### src/rtl/seven_seg_scanner_pkg.sv
// Shared constants and types for the 4-digit
// multiplexed 7-segment scanner.
package seven_seg_scanner_pkg;

   localparam int NUM_DIGITS = 4;

   typedef logic [1:0] digit_idx_t;

   // Active-high patterns, bit order {g,f,e,d,c,b,a}
   localparam logic [6:0] SEG_0    = 7'h3F;
   localparam logic [6:0] SEG_1    = 7'h06;
   localparam logic [6:0] SEG_2    = 7'h5B;
   localparam logic [6:0] SEG_3    = 7'h4F;
   localparam logic [6:0] SEG_4    = 7'h66;
   localparam logic [6:0] SEG_5    = 7'h6D;
   localparam logic [6:0] SEG_6    = 7'h7D;
   localparam logic [6:0] SEG_7    = 7'h07;
   localparam logic [6:0] SEG_8    = 7'h7F;
   localparam logic [6:0] SEG_9    = 7'h6F;
   localparam logic [6:0] SEG_DASH = 7'h40;
   localparam logic [6:0] SEG_OFF  = 7'h00;

endpackage

### src/rtl/seven_seg_scanner_if.sv
// Display-path bundle: BCD word and masks in,
// segment/anode drive and frame pulse out.
interface seven_seg_scanner_if;
   import seven_seg_scanner_pkg::*;

   logic [4*NUM_DIGITS-1:0] bcd_in;
   logic [NUM_DIGITS-1:0]   blink_mask;
   logic [NUM_DIGITS-1:0]   dp_mask;
   logic                    blank_lz;
   logic [6:0]              seg;
   logic                    dp;
   logic [NUM_DIGITS-1:0]   an;
   logic                    frame_tick;

   modport master (
      output bcd_in, blink_mask, dp_mask, blank_lz,
      input  seg, dp, an, frame_tick
   );

   modport slave (
      input  bcd_in, blink_mask, dp_mask, blank_lz,
      output seg, dp, an, frame_tick
   );

endinterface

### src/rtl/seven_seg_scanner_bcd_to_seg7.sv
// Nibble to active-high 7-segment pattern;
// non-decimal nibbles render as a dash.
module seven_seg_scanner_bcd_to_seg7
   import seven_seg_scanner_pkg::*;
(
   input  logic [3:0] nib_i,
   output logic [6:0] seg_o
);

   always_comb begin
      seg_o = SEG_DASH;
      case (nib_i)
         4'd0:    seg_o = SEG_0;
         4'd1:    seg_o = SEG_1;
         4'd2:    seg_o = SEG_2;
         4'd3:    seg_o = SEG_3;
         4'd4:    seg_o = SEG_4;
         4'd5:    seg_o = SEG_5;
         4'd6:    seg_o = SEG_6;
         4'd7:    seg_o = SEG_7;
         4'd8:    seg_o = SEG_8;
         4'd9:    seg_o = SEG_9;
         default: seg_o = SEG_DASH;
      endcase
   end

endmodule

### src/rtl/seven_seg_scanner.sv
// Time-multiplexed 4-digit 7-segment driver with
// per-frame snapshot, blink, dp, LZ blanking, dead time.
module seven_seg_scanner
   import seven_seg_scanner_pkg::*;
#(
   parameter int REFRESH_DIV    = 100000,
   parameter int DEAD_CYCLES    = 16,
   parameter int BLINK_FRAMES   = 125,
   parameter bit SEG_ACTIVE_LOW = 1'b1,
   parameter bit AN_ACTIVE_LOW  = 1'b1
) (
   input logic          clk,
   input logic          rst_n,
   seven_seg_scanner_if.slave bus
);

   localparam int PW = $clog2(REFRESH_DIV);
   localparam int BW =
      (BLINK_FRAMES > 1) ? $clog2(BLINK_FRAMES) : 1;
   localparam logic [6:0] SEG_INV = {7{SEG_ACTIVE_LOW}};
   localparam logic [3:0] AN_INV  = {4{AN_ACTIVE_LOW}};

   logic [PW-1:0]  presc_q, presc_d;
   digit_idx_t     sel_q, sel_d;
   logic           pend_q;
   logic [15:0]    bcd_q;
   logic [3:0]     bm_q, dm_q;
   logic           lz_q;
   logic [BW-1:0]  bcnt_q, bcnt_d;
   logic           phase_q, phase_d;
   logic [6:0]     seg_q, seg_d;
   logic [3:0]     an_q, an_d;
   logic           dp_q, dp_d;
   logic           tick_q;

   logic           wrap, snap, bwrap;
   logic           dead, sup;
   logic [3:0]     nib;
   logic [6:0]     seg_dec;

   seven_seg_scanner_bcd_to_seg7 u_dec (
      .nib_i (nib),
      .seg_o (seg_dec)
   );

   always_comb begin
      wrap  = (presc_q == PW'(REFRESH_DIV - 1));
      snap  = pend_q | (wrap & (sel_q == 2'd3));
      bwrap = (bcnt_q == BW'(BLINK_FRAMES - 1));

      // scanning holds until the first frame is latched
      presc_d = presc_q;
      sel_d   = sel_q;
      if (!pend_q) begin
         presc_d = wrap ? '0 : presc_q + PW'(1);
         if (wrap) sel_d = sel_q + 2'd1;
      end

      bcnt_d  = bcnt_q;
      phase_d = phase_q;
      if (snap) begin
         bcnt_d  = bwrap ? '0 : bcnt_q + BW'(1);
         phase_d = phase_q ^ bwrap;
      end
   end

   always_comb begin
      nib = bcd_q[3:0];
      unique case (sel_q)
         2'd0: nib = bcd_q[3:0];
         2'd1: nib = bcd_q[7:4];
         2'd2: nib = bcd_q[11:8];
         2'd3: nib = bcd_q[15:12];
      endcase

      dead = (presc_q < PW'(DEAD_CYCLES));
      sup  = (phase_q & bm_q[sel_q])
           | ((sel_q == 2'd3) & lz_q & (nib == 4'd0));

      seg_d = SEG_OFF;
      an_d  = 4'h0;
      dp_d  = 1'b0;
      if (!pend_q) begin
         seg_d = seg_dec;
         dp_d  = dm_q[sel_q] & ~sup;
         if (!dead && !sup) an_d = 4'b0001 << sel_q;
      end
      seg_d = seg_d ^ SEG_INV;
      an_d  = an_d ^ AN_INV;
      dp_d  = dp_d ^ SEG_ACTIVE_LOW;
   end

   always_ff @(posedge clk or negedge rst_n) begin
      if (!rst_n) begin
         presc_q <= '0;
         sel_q   <= '0;
         pend_q  <= 1'b1;
         bcd_q   <= '0;
         bm_q    <= '0;
         dm_q    <= '0;
         lz_q    <= 1'b0;
         bcnt_q  <= '0;
         phase_q <= 1'b0;
         seg_q   <= SEG_OFF ^ SEG_INV;
         an_q    <= AN_INV;
         dp_q    <= SEG_ACTIVE_LOW;
         tick_q  <= 1'b0;
      end else begin
         presc_q <= presc_d;
         sel_q   <= sel_d;
         pend_q  <= 1'b0;
         bcnt_q  <= bcnt_d;
         phase_q <= phase_d;
         seg_q   <= seg_d;
         an_q    <= an_d;
         dp_q    <= dp_d;
         tick_q  <= snap;
         if (snap) begin
            bcd_q <= bus.bcd_in;
            bm_q  <= bus.blink_mask;
            dm_q  <= bus.dp_mask;
            lz_q  <= bus.blank_lz;
         end
      end
   end

   assign bus.seg        = seg_q;
   assign bus.an         = an_q;
   assign bus.dp         = dp_q;
   assign bus.frame_tick = tick_q;

endmodule
### src/flat_wrapper.sv
// flat-port wrapper written by rule: the top's interface ports become plain ports
module seven_seg_scanner_flat import seven_seg_scanner_pkg::*;
#(
   parameter int REFRESH_DIV    = 100000,
   parameter int DEAD_CYCLES    = 16,
   parameter int BLINK_FRAMES   = 125,
   parameter bit SEG_ACTIVE_LOW = 1'b1,
   parameter bit AN_ACTIVE_LOW  = 1'b1
)
  (clk, rst_n, bus_bcd_in, bus_blink_mask, bus_dp_mask, bus_blank_lz, bus_seg, bus_dp, bus_an, bus_frame_tick);
  seven_seg_scanner_if bus_i ();
  input logic clk;
  input logic rst_n;
  input wire logic [$bits(bus_i.bcd_in)-1:0] bus_bcd_in;
  input wire logic [$bits(bus_i.blink_mask)-1:0] bus_blink_mask;
  input wire logic [$bits(bus_i.dp_mask)-1:0] bus_dp_mask;
  input wire logic [$bits(bus_i.blank_lz)-1:0] bus_blank_lz;
  output wire logic [$bits(bus_i.seg)-1:0] bus_seg;
  output wire logic [$bits(bus_i.dp)-1:0] bus_dp;
  output wire logic [$bits(bus_i.an)-1:0] bus_an;
  output wire logic [$bits(bus_i.frame_tick)-1:0] bus_frame_tick;
  assign bus_i.bcd_in = bus_bcd_in;
  assign bus_i.blink_mask = bus_blink_mask;
  assign bus_i.dp_mask = bus_dp_mask;
  assign bus_i.blank_lz = bus_blank_lz;
  assign bus_seg = bus_i.seg;
  assign bus_dp = bus_i.dp;
  assign bus_an = bus_i.an;
  assign bus_frame_tick = bus_i.frame_tick;
  seven_seg_scanner #(.REFRESH_DIV(REFRESH_DIV), .DEAD_CYCLES(DEAD_CYCLES), .BLINK_FRAMES(BLINK_FRAMES), .SEG_ACTIVE_LOW(SEG_ACTIVE_LOW), .AN_ACTIVE_LOW(AN_ACTIVE_LOW)) u_core (.clk(clk), .rst_n(rst_n), .bus(bus_i));
endmodule
### config.mk
export PLATFORM = ihp-sg13g2
export DESIGN_NAME = seven_seg_scanner_flat
export DESIGN_NICKNAME = d
export VERILOG_FILES = /design/src/rtl/seven_seg_scanner_pkg.sv /design/src/rtl/seven_seg_scanner_if.sv /design/src/rtl/seven_seg_scanner_bcd_to_seg7.sv /design/src/rtl/seven_seg_scanner.sv /design/src/flat_wrapper.sv
export SDC_FILE = /design/constraint.sdc
export NUM_CORES = 1
export LEC_CHECK = 0
export ABC_CLOCK_PERIOD_IN_PS = 2400
export BUFFER_PORTS_ARGS = -buffer_cell sg13g2_buf_4
export CORE_ASPECT_RATIO = 1.1
export CORE_MARGIN = 25
export CORE_UTILIZATION = 45
export DETAILED_ROUTE_END_ITERATION = 10
export PLACE_DENSITY = 0.66
export SLEW_MARGIN = 20
export SYNTH_ARGS = -nofsm -noshare
export SYNTH_HDL_FRONTEND = slang
export SYNTH_SLANG_ARGS = --single-unit
### constraint.sdc
create_clock -name clk -period 2.4 [get_ports clk]
set_input_delay 0.48 -clock clk [delete_from_list [all_inputs] [get_ports clk]]
set_output_delay 0.48 -clock clk [all_outputs]
set_load 0.005 [all_outputs]
-- Word level (Yosys, flattened, before mapping)
Memory sizes are Yosys's and may differ from the RTL's.
Cells that the tools add are included.
- bitwise logic cells: 13
- equality and inequality tests: 5
- magnitude comparators: 2
- reduce and logical (&&, ||, !) cells: 6
- mux-type cells: 11
- $mul: 0
- divide/modulo/power cells: 0
- add/sub/neg operators: 3
- shift operators: 1
- operators with widths (operator ; count):
    $add A17 B1 Y17 const B ; 1
    $eq A17 B17 Y1 const B ; 1
    $lt A17 B5 Y1 const B ; 1
    $mux W17 ; 1
    $pmux W4 S4 ; 1
    $mux W7 ; 2
    $mux W4 ; 2
    $add A7 B1 Y7 const B ; 1
    $eq A7 B7 Y1 const B ; 1
    $not A7 Y7 ; 1
    $and A1 B1 Y1 ; 5
    $bmux W1 S2 ; 2
    $eq A2 B2 Y1 const B ; 2
    $logic_not A4 Y1 ; 1
    $not A4 Y4 ; 1
    $shl A1 B2 Y4 const A ; 1
    $lt A2 B3 Y1 const B ; 1
    $mux W1 ; 3
    $not A1 Y1 ; 3
    $add A2 B1 Y2 const B ; 1
    $eq A2 B1 Y1 const B ; 1
    $logic_not A1 Y1 ; 2
    $logic_not A2 Y1 ; 1
    $or A1 B1 Y1 ; 2
    3 further kinds ; 3
- flip-flop bits (word level): 66
- input port bits: 27
- memories: 1
- memory bits (read-only): 112
- RAM bits: 0
- latch bits: 0
- logic and storage cells: 55
- memory list (name ; depth ; bits a word ; read ports ; clocked after Yosys merged registers in ; write ports ; RTL line ; text):
    (no name shown) ; 16 ; 7 ; 1 ; 0 ; 0 ; seven_seg_scanner_bcd_to_seg7.sv:12 ; case (nib_i)

-- Longest topological paths before layout
Gate-level depths: netlist of the first run.
- word-level depth: 10
- depth in mapped cells: 8
- mapped depth without buffers: 5

-- Cells and area by module
A second synthesis of the first run with hierarchy kept.
- cells, all modules: 262
- area total of the unflattened synthesis: 5561.1 um^2
- modules (own cells, without submodules) (module ; area an instance (um^2) ; seq. area each (um^2) ; cells each ; times used):
    seven_seg_scanner ; 5354.3 ; 3233.3 ; 240 ; 1
    seven_seg_scanner_bcd_to_seg7 ; 206.8 ; 0.0 ; 22 ; 1

-- Worst setup path before layout of the first run
No wires, ideal clock.
- path kind: register -> register
- start: reg u_core.presc_q[11]
- end: reg u_core.bcd_q[12]
- clock period less this slack: 1.330 ns
- stages on the path, launching flop included: 9
- arrival time: 1.209 ns
- data required time: 2.278 ns
- setup slack: 1.070 ns
- library setup time: 0.122 ns
- buffers on the path: 3
- cells stage by stage: dfrbpq_1 -> or4_1 -> or4_1 -> or3_1 -> buf_4 -> nand2_2 -> buf_8 -> buf_16 -> mux2_1
- word-level cells in the longest chain between the ends: 3
- RTL lines (what ; RTL line ; text):
    start: declaration ; seven_seg_scanner.sv:23 ; logic [PW-1:0] presc_q, presc_d;
    start signal: assignment ; seven_seg_scanner.sv:109 ; presc_q <= presc_d;
    $eq A17 B17 Y1 ; seven_seg_scanner.sv:47 ; wrap = (presc_q == PW'(REFRESH_DIV - 1));
    $and A1 B1 Y1 ; seven_seg_scanner.sv:48 ; snap = pend_q | (wrap & (sel_q == 2'd3));
    $or A1 B1 Y1 ; seven_seg_scanner.sv:48 ;
    end signal: assignment ; seven_seg_scanner.sv:119 ; bcd_q <= bus.bcd_in;
    end: declaration ; seven_seg_scanner.sv:26 ; logic [15:0] bcd_q;
Every way passes these cells.
A chain may end at the register's enable or synchronous reset.

-- Final worst setup path of the first run
- start: reg u_core.presc_q[11]
- end: reg u_core.bcd_q[6]
The elaborated chain is that of the path after synthesis.

==> impl_metrics.env, run 1 <==
export IMPL_status="complete, but fails checks"
export IMPL_violations="fanout limit"
export IMPL_firstDrtPassIters=4
export IMPL_num_vias=2137
export IMPL_powerDensity_nw_per_um2=434
export IMPL_period_share_pct=74.1
export IMPL_syn_nets=306
export IMPL_clock_skew_ns=0.00468
export IMPL_numCtsBuffers=17
export IMPL_nFillCells=635
export IMPL_rsz0062_at_grt="false"
export IMPL_drv_fanout=1
export IMPL_yosys_area_share_xor_xnor_pct=5.08
export IMPL_synth_seq_area_share_pct=56.6
export IMPL_drc=0
export IMPL_place_gp_congestion=0.489
export IMPL_overflow=0
export IMPL_num_antenna_cells=0
export IMPL_min_path_type="reg2reg"
export IMPL_synthSimpleGateAreaFrac_pct=14.4
export IMPL_final_cell_mix="dfrbpq_1 (66), buf_4 (40), inv_1 (38), mux2_1 (28), buf_1 (26)"
export IMPL_cts_setup_buffers=0
export IMPL_routed_wl_mm=8.80
export IMPL_finalHoldViolations=0
export IMPL_avgViaCountPerCell=5.92
export IMPL_grt_pass1_vias=2267
export IMPL_routed_wl_metal3_mm=3.61
export IMPL_yosysTopAreaCell="dfrbpq_1"
export IMPL_post_synth_top_area_fraction_pct=56.6
export IMPL_regArea_sq_um=3230
export IMPL_die_h_um=168
export IMPL_ant_nets=0
export IMPL_synth_mux_area_share_pct=12.2
export IMPL_dr_wl_metal4_um=240
export IMPL_ctsHoldBuffers=0
export IMPL_path_class="reg2reg"
export IMPL_power_leakage_nw=380
export IMPL_synth_distinct_cells=33
export IMPL_die_w_um=157
export IMPL_peakVddDrop_v=0.00411
export IMPL_clock_sinks=66
export IMPL_antenna_found_initial=0
export IMPL_synth_compound_area_share_pct=5.65
export IMPL_nWellTaps=0
export IMPL_wl_metal2_mm=4.95
export IMPL_fmax_mhz=562
export IMPL_cts_tree="done"
export IMPL_arrival_ns=2.00
export IMPL_start_kind="register"
export IMPL_drt_iter0_markers=111
export IMPL_tightest_slew_ns=0.386
export IMPL_cp_max_fo=8
export IMPL_cts_path_max_buffers=2
export IMPL_area_delta_synth_final_pct=17.8
export IMPL_cp_required_ns=2.62
export IMPL_period_minus_slack_ns=1.78
export IMPL_ctsResizeCount=0
export IMPL_final_common_cell="dfrbpq_1"
export IMPL_h_tree_depth=4
export IMPL_finalSetupViolations=0
export IMPL_core_rowCount=30
export IMPL_post_drt_wl_per_cell_um=24.4
export IMPL_slew_viol_final=0
export IMPL_synth_area_leaders="dfrbpq_1 (57%), mux2_1 (8.9%), xnor2_1 (3.8%)"
export IMPL_maxSlewHeadroom_pct=84.6
export IMPL_clk_latency_ns=0.34
export IMPL_placedCellCount=330
export IMPL_multiInputGateArea_sq_um=2130
export IMPL_ys_warn_count=1
export IMPL_grt_pass1_wl_mm=14.4
export IMPL_final_cells=361
export IMPL_hpwl_mm=6.69
export IMPL_fin_nets=376
export IMPL_grt_usage_pct=4.97
export IMPL_dpl_instance_area_sq_um=6260
export IMPL_dieArea_sq_um=26500
export IMPL_start_util_pct=47.3
export IMPL_ys_seq_elements=66
export IMPL_synth_comb_area_leader="simple AND/OR/NAND/NOR gates"
export IMPL_design_area_sq_um=6730
export IMPL_post_route_util_pct=55.7
export IMPL_cap_violations=0
export IMPL_grt_max_degree=17
export IMPL_clkSlewWorstSetupHoldPaths_ns=0.03
export IMPL_drive_gt1_share_pct=16.3
export IMPL_core_area_sq_um=12100
export IMPL_finalSetupTns_ns=0
export IMPL_hold_ws_ns=0.290
export IMPL_syn_area_per_cell_sq_um=20.5
export IMPL_syn_area_sq_um=5710
export IMPL_io_buffers=39
export IMPL_worst_setup_path_end_kind="register"
export IMPL_synthCells=279
export IMPL_pin_count=40
export IMPL_root_buffer="buf_4"
[cell type report]
| cell class | count | share of cell area (%) |
|---|---|---|
| clock buffer | 17 | 5.83 |
| clock inverter | 14 | 1.13 |
| inverter | 24 | 1.94 |
| multi-input combinational | 174 | 31.7 |
| sequential | 66 | 48.1 |
| tie | 1 | 0.108 |
| timing repair buffer | 65 | 11.2 |
[kinds of logic (layout without fill, tap and decap cells)]
logic type	Yosys count	after routing
buf+inv	38	120
mux	33	33
other cells	1	1
flops	66	66
compound gates	33	33
simple gates	88	88
xor+xnor	20	20
[sequential cells by signal, summed over array words and instances, names as in the netlist]
register               cells
u_core.bcd_q              16
u_core.sel_q               2
u_core.bus.dp              1
u_core.bm_q                4
u_core.bus.frame_tick      1
u_core.pend_q              1
u_core.dm_q                4
u_core.bus.an              4
u_core.presc_q            17
u_core.phase_q             1
u_core.lz_q                1
u_core.bus.seg             7
u_core.bcnt_q              7
[metrics by stage]
step           setup WS, ns  total power [mW]
6_report              0.621              2.92
2_1_floorplan          1.07              1.98
5_1_grt               0.504              3.03
3_3_place_gp          0.654              2.09
4_1_cts               0.619              2.93
3_5_place_dp          0.622              2.09
[worst max-delay path, cell delays in order, from the launching register on]
cell	delay, ns
dfrbpq_1	0.20
or4_1	0.23
or4_1	0.26
or3_1	0.25
nand2_2	0.08
buf_1	0.19
buf_1	0.25
mux2_1	0.21
[cell usage after synthesis]
library cell / n
dfrbpq_1: 66
mux2_1: 28
inv_1: 24
nand2_1: 15
xnor2_1: 15
nor2_1: 13
o21ai_1: 13
a21oi_1: 12
nand3_1: 11
nor3_1: 11
nand4_1: 8
buf_1: 7
mux4_1: 5
or2_1: 5
xor2_1: 5
a22oi_1: 4
nand2b_1: 4
nor2b_1: 4
or4_1: 4
a21o_1: 3
and2_1: 3
buf_2: 3
or3_1: 3
buf_16: 2
nor3_2: 2
nor4_1: 2
a221oi_1: 1
and3_1: 1
buf_4: 1
buf_8: 1
nand2_2: 1
nand3b_1: 1
tiehi: 1
[metal layers]
| metal | share of wire, % | GRT usage [%] |
|---|---|---|
| Metal2 | 56 | 13.1 |
| Metal3 | 41 | 7.35 |
| Metal4 | 2.7 | 0 |
| Metal5 | 0 | 0 |
[worst paths after layout]
kind	start	to	slack (ns)	cells past startpoint
min in group asynchronous	rst_n	u_core.bcd_q[11]$_DFFE_PN0P_	0.35	1
worst min register to register	u_core.presc_q[4]$_DFFE_PN0N_	u_core.presc_q[4]$_DFFE_PN0N_	0.29	1
worst max register to register	u_core.presc_q[11]$_DFFE_PN0N_	u_core.bcd_q[6]$_DFFE_PN0P_	0.62	7
max in group asynchronous	rst_n	u_core.presc_q[7]$_DFFE_PN0N_	1.43	4
worst max-delay path	u_core.presc_q[11]$_DFFE_PN0N_	u_core.bcd_q[6]$_DFFE_PN0P_	0.62	7
worst min-delay path	u_core.presc_q[4]$_DFFE_PN0N_	u_core.presc_q[4]$_DFFE_PN0N_	0.29	1
[power by group]
| part | internal (mW) | switching, mW |
|---|---|---|
| clock network | 0.520 | 0.318 |
| registers | 1.69 | 0.0833 |
| logic | 0.168 | 0.139 |
(Power assumes the default switching activity.)
==> run 2, diff against run 1 <==
ABC_CLOCK_PERIOD_IN_PS = 1680   (was 2400)
clock period = 1.68 ns   (was 2.4 ns; I/O delays follow)
==> impl_metrics.env, run 2 (synthesis results as in run 1) <==
export IMPL_arrival_ns=1.66
export IMPL_cp_max_fo=8
export IMPL_num_antenna_cells=0
export IMPL_ant_nets=0
export IMPL_cap_violations=0
export IMPL_finalSetupTns_ns=0
export IMPL_period_share_pct=85.5
export IMPL_nWellTaps=0
export IMPL_max_stage_delay_ns=0.25
export IMPL_fmax_mhz=696
export IMPL_slew_viol_final=0
export IMPL_cts_setup_buffers=0
export IMPL_final_cells=364
export IMPL_largest_reg_flops=17
export IMPL_finalSetupViolations=0
export IMPL_dieArea_sq_um=26500
export IMPL_placedCellCount=333
export IMPL_overflow=0
export IMPL_core_rowCount=30
export IMPL_violations="fanout limit"
export IMPL_die_w_um=157
export IMPL_clkSlewWorstSetupHoldPaths_ns=0.03
export IMPL_cts_path_max_buffers=2
export IMPL_crit_chain="or4_1 -> or4_1 -> or3_1 -> nand2_2 -> buf_2 -> mux2_1"
export IMPL_worst_setup_path_end_kind="register"
export IMPL_num_vias=2161
export IMPL_final_common_cell="dfrbpq_1"
export IMPL_io_buffers=39
export IMPL_post_drt_wl_per_cell_um=24.7
export IMPL_nFillCells=653
export IMPL_cp_common_cell="or4_1"
export IMPL_regMostFlops="u_core.presc_q"
export IMPL_avgViaCountPerCell=5.94
export IMPL_cts_tree="done"
export IMPL_fin_nets=379
export IMPL_final_cell_mix="dfrbpq_1 (66), buf_4 (40), inv_1 (38), mux2_1 (28), buf_1 (26)"
export IMPL_maxSlewHeadroom_pct=88.8
export IMPL_dpl_instance_area_sq_um=6290
export IMPL_rsz0062_at_grt="false"
export IMPL_grt_pass1_wl_mm=14.3
export IMPL_design_area_sq_um=6760
export IMPL_grt_max_degree=17
export IMPL_drive_gt1_share_pct=17.0
export IMPL_cp_required_ns=1.90
export IMPL_clk_latency_ns=0.34
export IMPL_area_delta_synth_final_pct=18.3
export IMPL_power_leakage_nw=373
export IMPL_numCtsBuffers=17
export IMPL_routed_wl_mm=8.99
export IMPL_start_kind="register"
export IMPL_cpMaxStageDelayCell="or4_1"
export IMPL_clock_sinks=66
export IMPL_drt_iter0_markers=162
export IMPL_tightest_slew_ns=0.282
export IMPL_finalHoldViolations=0
export IMPL_place_gp_congestion=0.489
export IMPL_grt_pass1_vias=2327
export IMPL_period_minus_slack_ns=1.44
export IMPL_h_tree_depth=4
export IMPL_firstDrtPassIters=4
export IMPL_ctsResizeCount=0
export IMPL_core_area_sq_um=12100
export IMPL_die_h_um=168
export IMPL_status="complete, but fails checks"
export IMPL_min_path_type="in2reg"
export IMPL_drc=0
export IMPL_clock_skew_ns=0.00696
export IMPL_top_regs="u_core.presc_q x17, u_core.bcd_q x16"
export IMPL_grt_usage_pct=5.00
export IMPL_r2r_setup_slack_ns=0.24
export IMPL_ctsHoldBuffers=0
export IMPL_antenna_found_initial=0
export IMPL_pin_count=40
export IMPL_start_util_pct=47.3
export IMPL_peakVddDrop_v=0.00718
export IMPL_path_class="reg2reg"
export IMPL_root_buffer="buf_4"
export IMPL_powerDensity_nw_per_um2=617
export IMPL_drv_fanout=1
export IMPL_hpwl_mm=6.85
run 2: changes by cell type in the layout (fill, tap and decap cells not counted):
cell and change:
buf_2 +3
run 2: layout make-up:
type                       instances  area (sq um)  share of cell area (%)
sequential                        66          3230                    47.9
multi-input combinational        174          2130                    31.6
timing repair buffer              68           782                    11.6
clock buffer                      17           392                    5.80
inverter                          24           131                    1.93
clock inverter                    14          76.2                    1.13
tie                                1          7.26                   0.107
run 2: worst paths after layout:
kind | cells past startpoint | start | to
worst min register to register | 1 | u_core.presc_q[6]$_DFFE_PN0N_ | u_core.presc_q[6]$_DFFE_PN0N_
worst max register to register | 6 | u_core.presc_q[11]$_DFFE_PN0N_ | u_core.bcd_q[11]$_DFFE_PN0P_
min in group asynchronous | 1 | rst_n | u_core.bcd_q[12]$_DFFE_PN0P_
worst max-delay path | 6 | u_core.presc_q[11]$_DFFE_PN0N_ | u_core.bcd_q[11]$_DFFE_PN0P_
worst min-delay path | 2 | bus_bcd_in[0] | u_core.bcd_q[0]$_DFFE_PN0P_
max in group asynchronous | 3 | rst_n | u_core.bcnt_q[1]$_DFFE_PN0P_
run 2: critical path: cells and delay by family, from the launching register on:
| kind | cells | cell delay (ns) |
|---|---|---|
| buffers and inverters | 1 | 0.18 |
| DFF | 1 | 0.20 |
| muxes | 1 | 0.18 |
| and+or+nand+nor | 4 | 0.76 |
run 2: report_power, final:
group | total, mW | internal [mW] | switching, mW
combinational | 0.442 | 0.242 | 0.200
clock | 1.19 | 0.743 | 0.450
sequential | 2.53 | 2.41 | 0.120
total | 4.17 | 3.40 | 0.770
run 2: metrics by stage:
| stage | utilization [%] | hold slack (ns) | setup WS [ns] | total power [mW] |
|---|---|---|---|---|
| final | 55.9 | 0.186 | 0.244 | 4.17 |
| after global routing | 55.9 | 0.144 | 0.155 | 4.33 |
| after detailed placement | 52.0 | 0.283 | 0.244 | 2.99 |
| after global placement | 52.0 | 0.283 | 0.269 | 2.98 |
| after CTS | 55.9 | 0.173 | 0.232 | 4.19 |
| after floorplan | - | 0.264 | 0.350 | 2.82 |
run 2: layer usage:
layer / wire length [um] / global-route usage [%] / vias to the layer above
Metal1: - / - / 1180
Metal2: 5060 / 13.3 / 927
Metal3: 3680 / 7.33 / 54
Metal4: 260 / 0 / 0
Metal5: 0 / 0 / -
==> run 3, diff against run 2 <==
BUFFER_PORTS_ARGS = default   (was -buffer_cell sg13g2_buf_4)
DONT_BUFFER_PORTS = 1   (was default)
PLACE_DENSITY = default   (was 0.66)
==> impl_metrics.env, run 3 (synthesis results as in run 1) <==
export IMPL_final_common_cell="dfrbpq_1"
export IMPL_cpMaxStageDelayCell="or4_1"
export IMPL_grt_busiest_layer="Metal2"
export IMPL_worst_setup_path_end_kind="register"
export IMPL_num_vias=1986
export IMPL_ctsResizeCount=0
export IMPL_power_leakage_nw=409
export IMPL_tightest_slew_ns=0.294
export IMPL_core_area_sq_um=12100
export IMPL_use_metal4_pct=0.256
export IMPL_finalSetupViolations=0
export IMPL_p_total_mw=4.07
export IMPL_fin_nets=331
export IMPL_status="complete, but fails checks"
export IMPL_firstDrtPassIters=4
export IMPL_root_buffer="buf_4"
export IMPL_ant_nets=0
export IMPL_area_delta_synth_final_pct=7.15
export IMPL_die_h_um=168
export IMPL_powerDensity_nw_per_um2=665
export IMPL_maxSlewHeadroom_pct=88.3
export IMPL_pin_count=40
export IMPL_drv_fanout=1
export IMPL_violations="fanout limit"
export IMPL_cp_required_ns=1.89
export IMPL_die_w_um=157
export IMPL_h_tree_depth=4
export IMPL_clk_latency_ns=0.33
export IMPL_crit_family="simple AND/OR/NAND/NOR gates"
export IMPL_regMostFlops="u_core.presc_q"
export IMPL_place_gp_congestion=0.493
export IMPL_cts_setup_buffers=0
export IMPL_cts_tree="done"
export IMPL_min_path_type="in2async"
export IMPL_period_minus_slack_ns=1.45
export IMPL_clock_sinks=66
export IMPL_clkSlewWorstSetupHoldPaths_ns=0.03
export IMPL_grt_metal3_usage_pct=7.30
export IMPL_avgViaCountPerCell=6.28
export IMPL_post_drt_wl_per_cell_um=26.1
export IMPL_cp_common_cell="or4_1"
export IMPL_finalHoldViolations=0
export IMPL_overflow=0
export IMPL_drc=0
export IMPL_num_antenna_cells=0
export IMPL_core_rowCount=30
export IMPL_ctsHoldBuffers=0
export IMPL_cp_buffers_inverters=1
export IMPL_peakVddDrop_v=0.00548
export IMPL_nWellTaps=0
export IMPL_finalSetupTns_ns=0
export IMPL_cp_max_fo=7
export IMPL_period_share_pct=86.6
export IMPL_largest_reg_flops=17
export IMPL_start_kind="register"
export IMPL_arrival_ns=1.67
export IMPL_worst_slack_ns=0.225
export IMPL_clock_skew_ns=0.00707
export IMPL_grt_pass1_vias=2084
export IMPL_final_cell_mix="dfrbpq_1 (66), inv_1 (38), mux2_1 (28), buf_1 (19), buf_8 (16)"
export IMPL_grt_max_degree=67
export IMPL_antenna_found_initial=0
export IMPL_grt_pass1_wl_mm=13.3
export IMPL_slew_viol_final=0
export IMPL_rsz0062_at_grt="false"
export IMPL_cts_path_max_buffers=2
export IMPL_path_class="reg2reg"
export IMPL_cap_violations=0
export IMPL_post_place_ws_ns=0.228
export IMPL_r2r_setup_slack_ns=0.23
export IMPL_gr_usage_metal2_pct=11.5
export IMPL_hpwl_mm=5.94
export IMPL_drive_gt1_share_pct=6.65
export IMPL_grt_usage_pct=4.66
export IMPL_drt_iter0_markers=140
export IMPL_top_regs="u_core.presc_q x17, u_core.bcd_q x16"
export IMPL_io_buffers=0
export IMPL_numCtsBuffers=17
export IMPL_dieArea_sq_um=26500
export IMPL_fmax_mhz=687
export IMPL_hold_ws_ns=0.106
export IMPL_routed_wl_mm=8.26
export IMPL_start_util_pct=47.3
export IMPL_max_stage_delay_ns=0.25
export IMPL_crit_chain="or4_1 -> or4_1 -> or3_1 -> nand2_2 -> buf_1 -> mux2_1"
## run 3: final cells by class
| type | count | area, sq um |
|---|---|---|
| Clock inverter | 14 | 76.2 |
| Timing Repair Buffer | 20 | 147 |
| Multi-Input combinational cell | 174 | 2130 |
| Clock buffer | 17 | 392 |
| Fill cell | 662 | 5960 |
| Inverter | 24 | 131 |
| Tie cell | 1 | 7.26 |
| Sequential cell | 66 | 3230 |
## run 3: per-stage QoR
stage	cell area [sq um]	utilization [%]	cells
after floorplan	5710	-	279
after CTS	6120	50.6	316
final	6120	50.6	316
after global placement	5650	46.8	285
after global routing	6120	50.6	316
after detailed placement	5650	46.8	285
## run 3: final timing paths
check	startpoint	to	cells after the start
setup / recovery	u_core.presc_q[11]$_DFFE_PN0N_	u_core.bcd_q[6]$_DFFE_PN0P_	6
hold / removal	rst_n	u_core.bcd_q[4]$_DFFE_PN0P_	0
setup reg to reg	u_core.presc_q[11]$_DFFE_PN0N_	u_core.bcd_q[6]$_DFFE_PN0P_	6
hold reg to reg	u_core.presc_q[13]$_DFFE_PN0N_	u_core.presc_q[13]$_DFFE_PN0N_	1
max in group asynchronous	rst_n	u_core.presc_q[5]$_DFFE_PN0N_	0
min in group clk	bus_bcd_in[15]	u_core.bcd_q[15]$_DFFE_PN0P_	1
## run 3: power breakdown
part | internal (mW) | switching (mW)
combinational | 0.183 | 0.165
sequential | 2.41 | 0.120
clock | 0.741 | 0.448
total | 3.34 | 0.733
## run 3: worst reg2reg max path, stage by stage (launching register included)
cell,delay (ns)
dfrbpq_1,0.20
or4_1,0.22
or4_1,0.25
or3_1,0.16
nand2_2,0.08
buf_1,0.21
mux2_1,0.21
## run 3: layer usage
layer   vias up  routed length, um
Metal3       16               3630
Metal5        -                  0
Metal4        0                136
Metal1     1077                  -
Metal2      893               4490
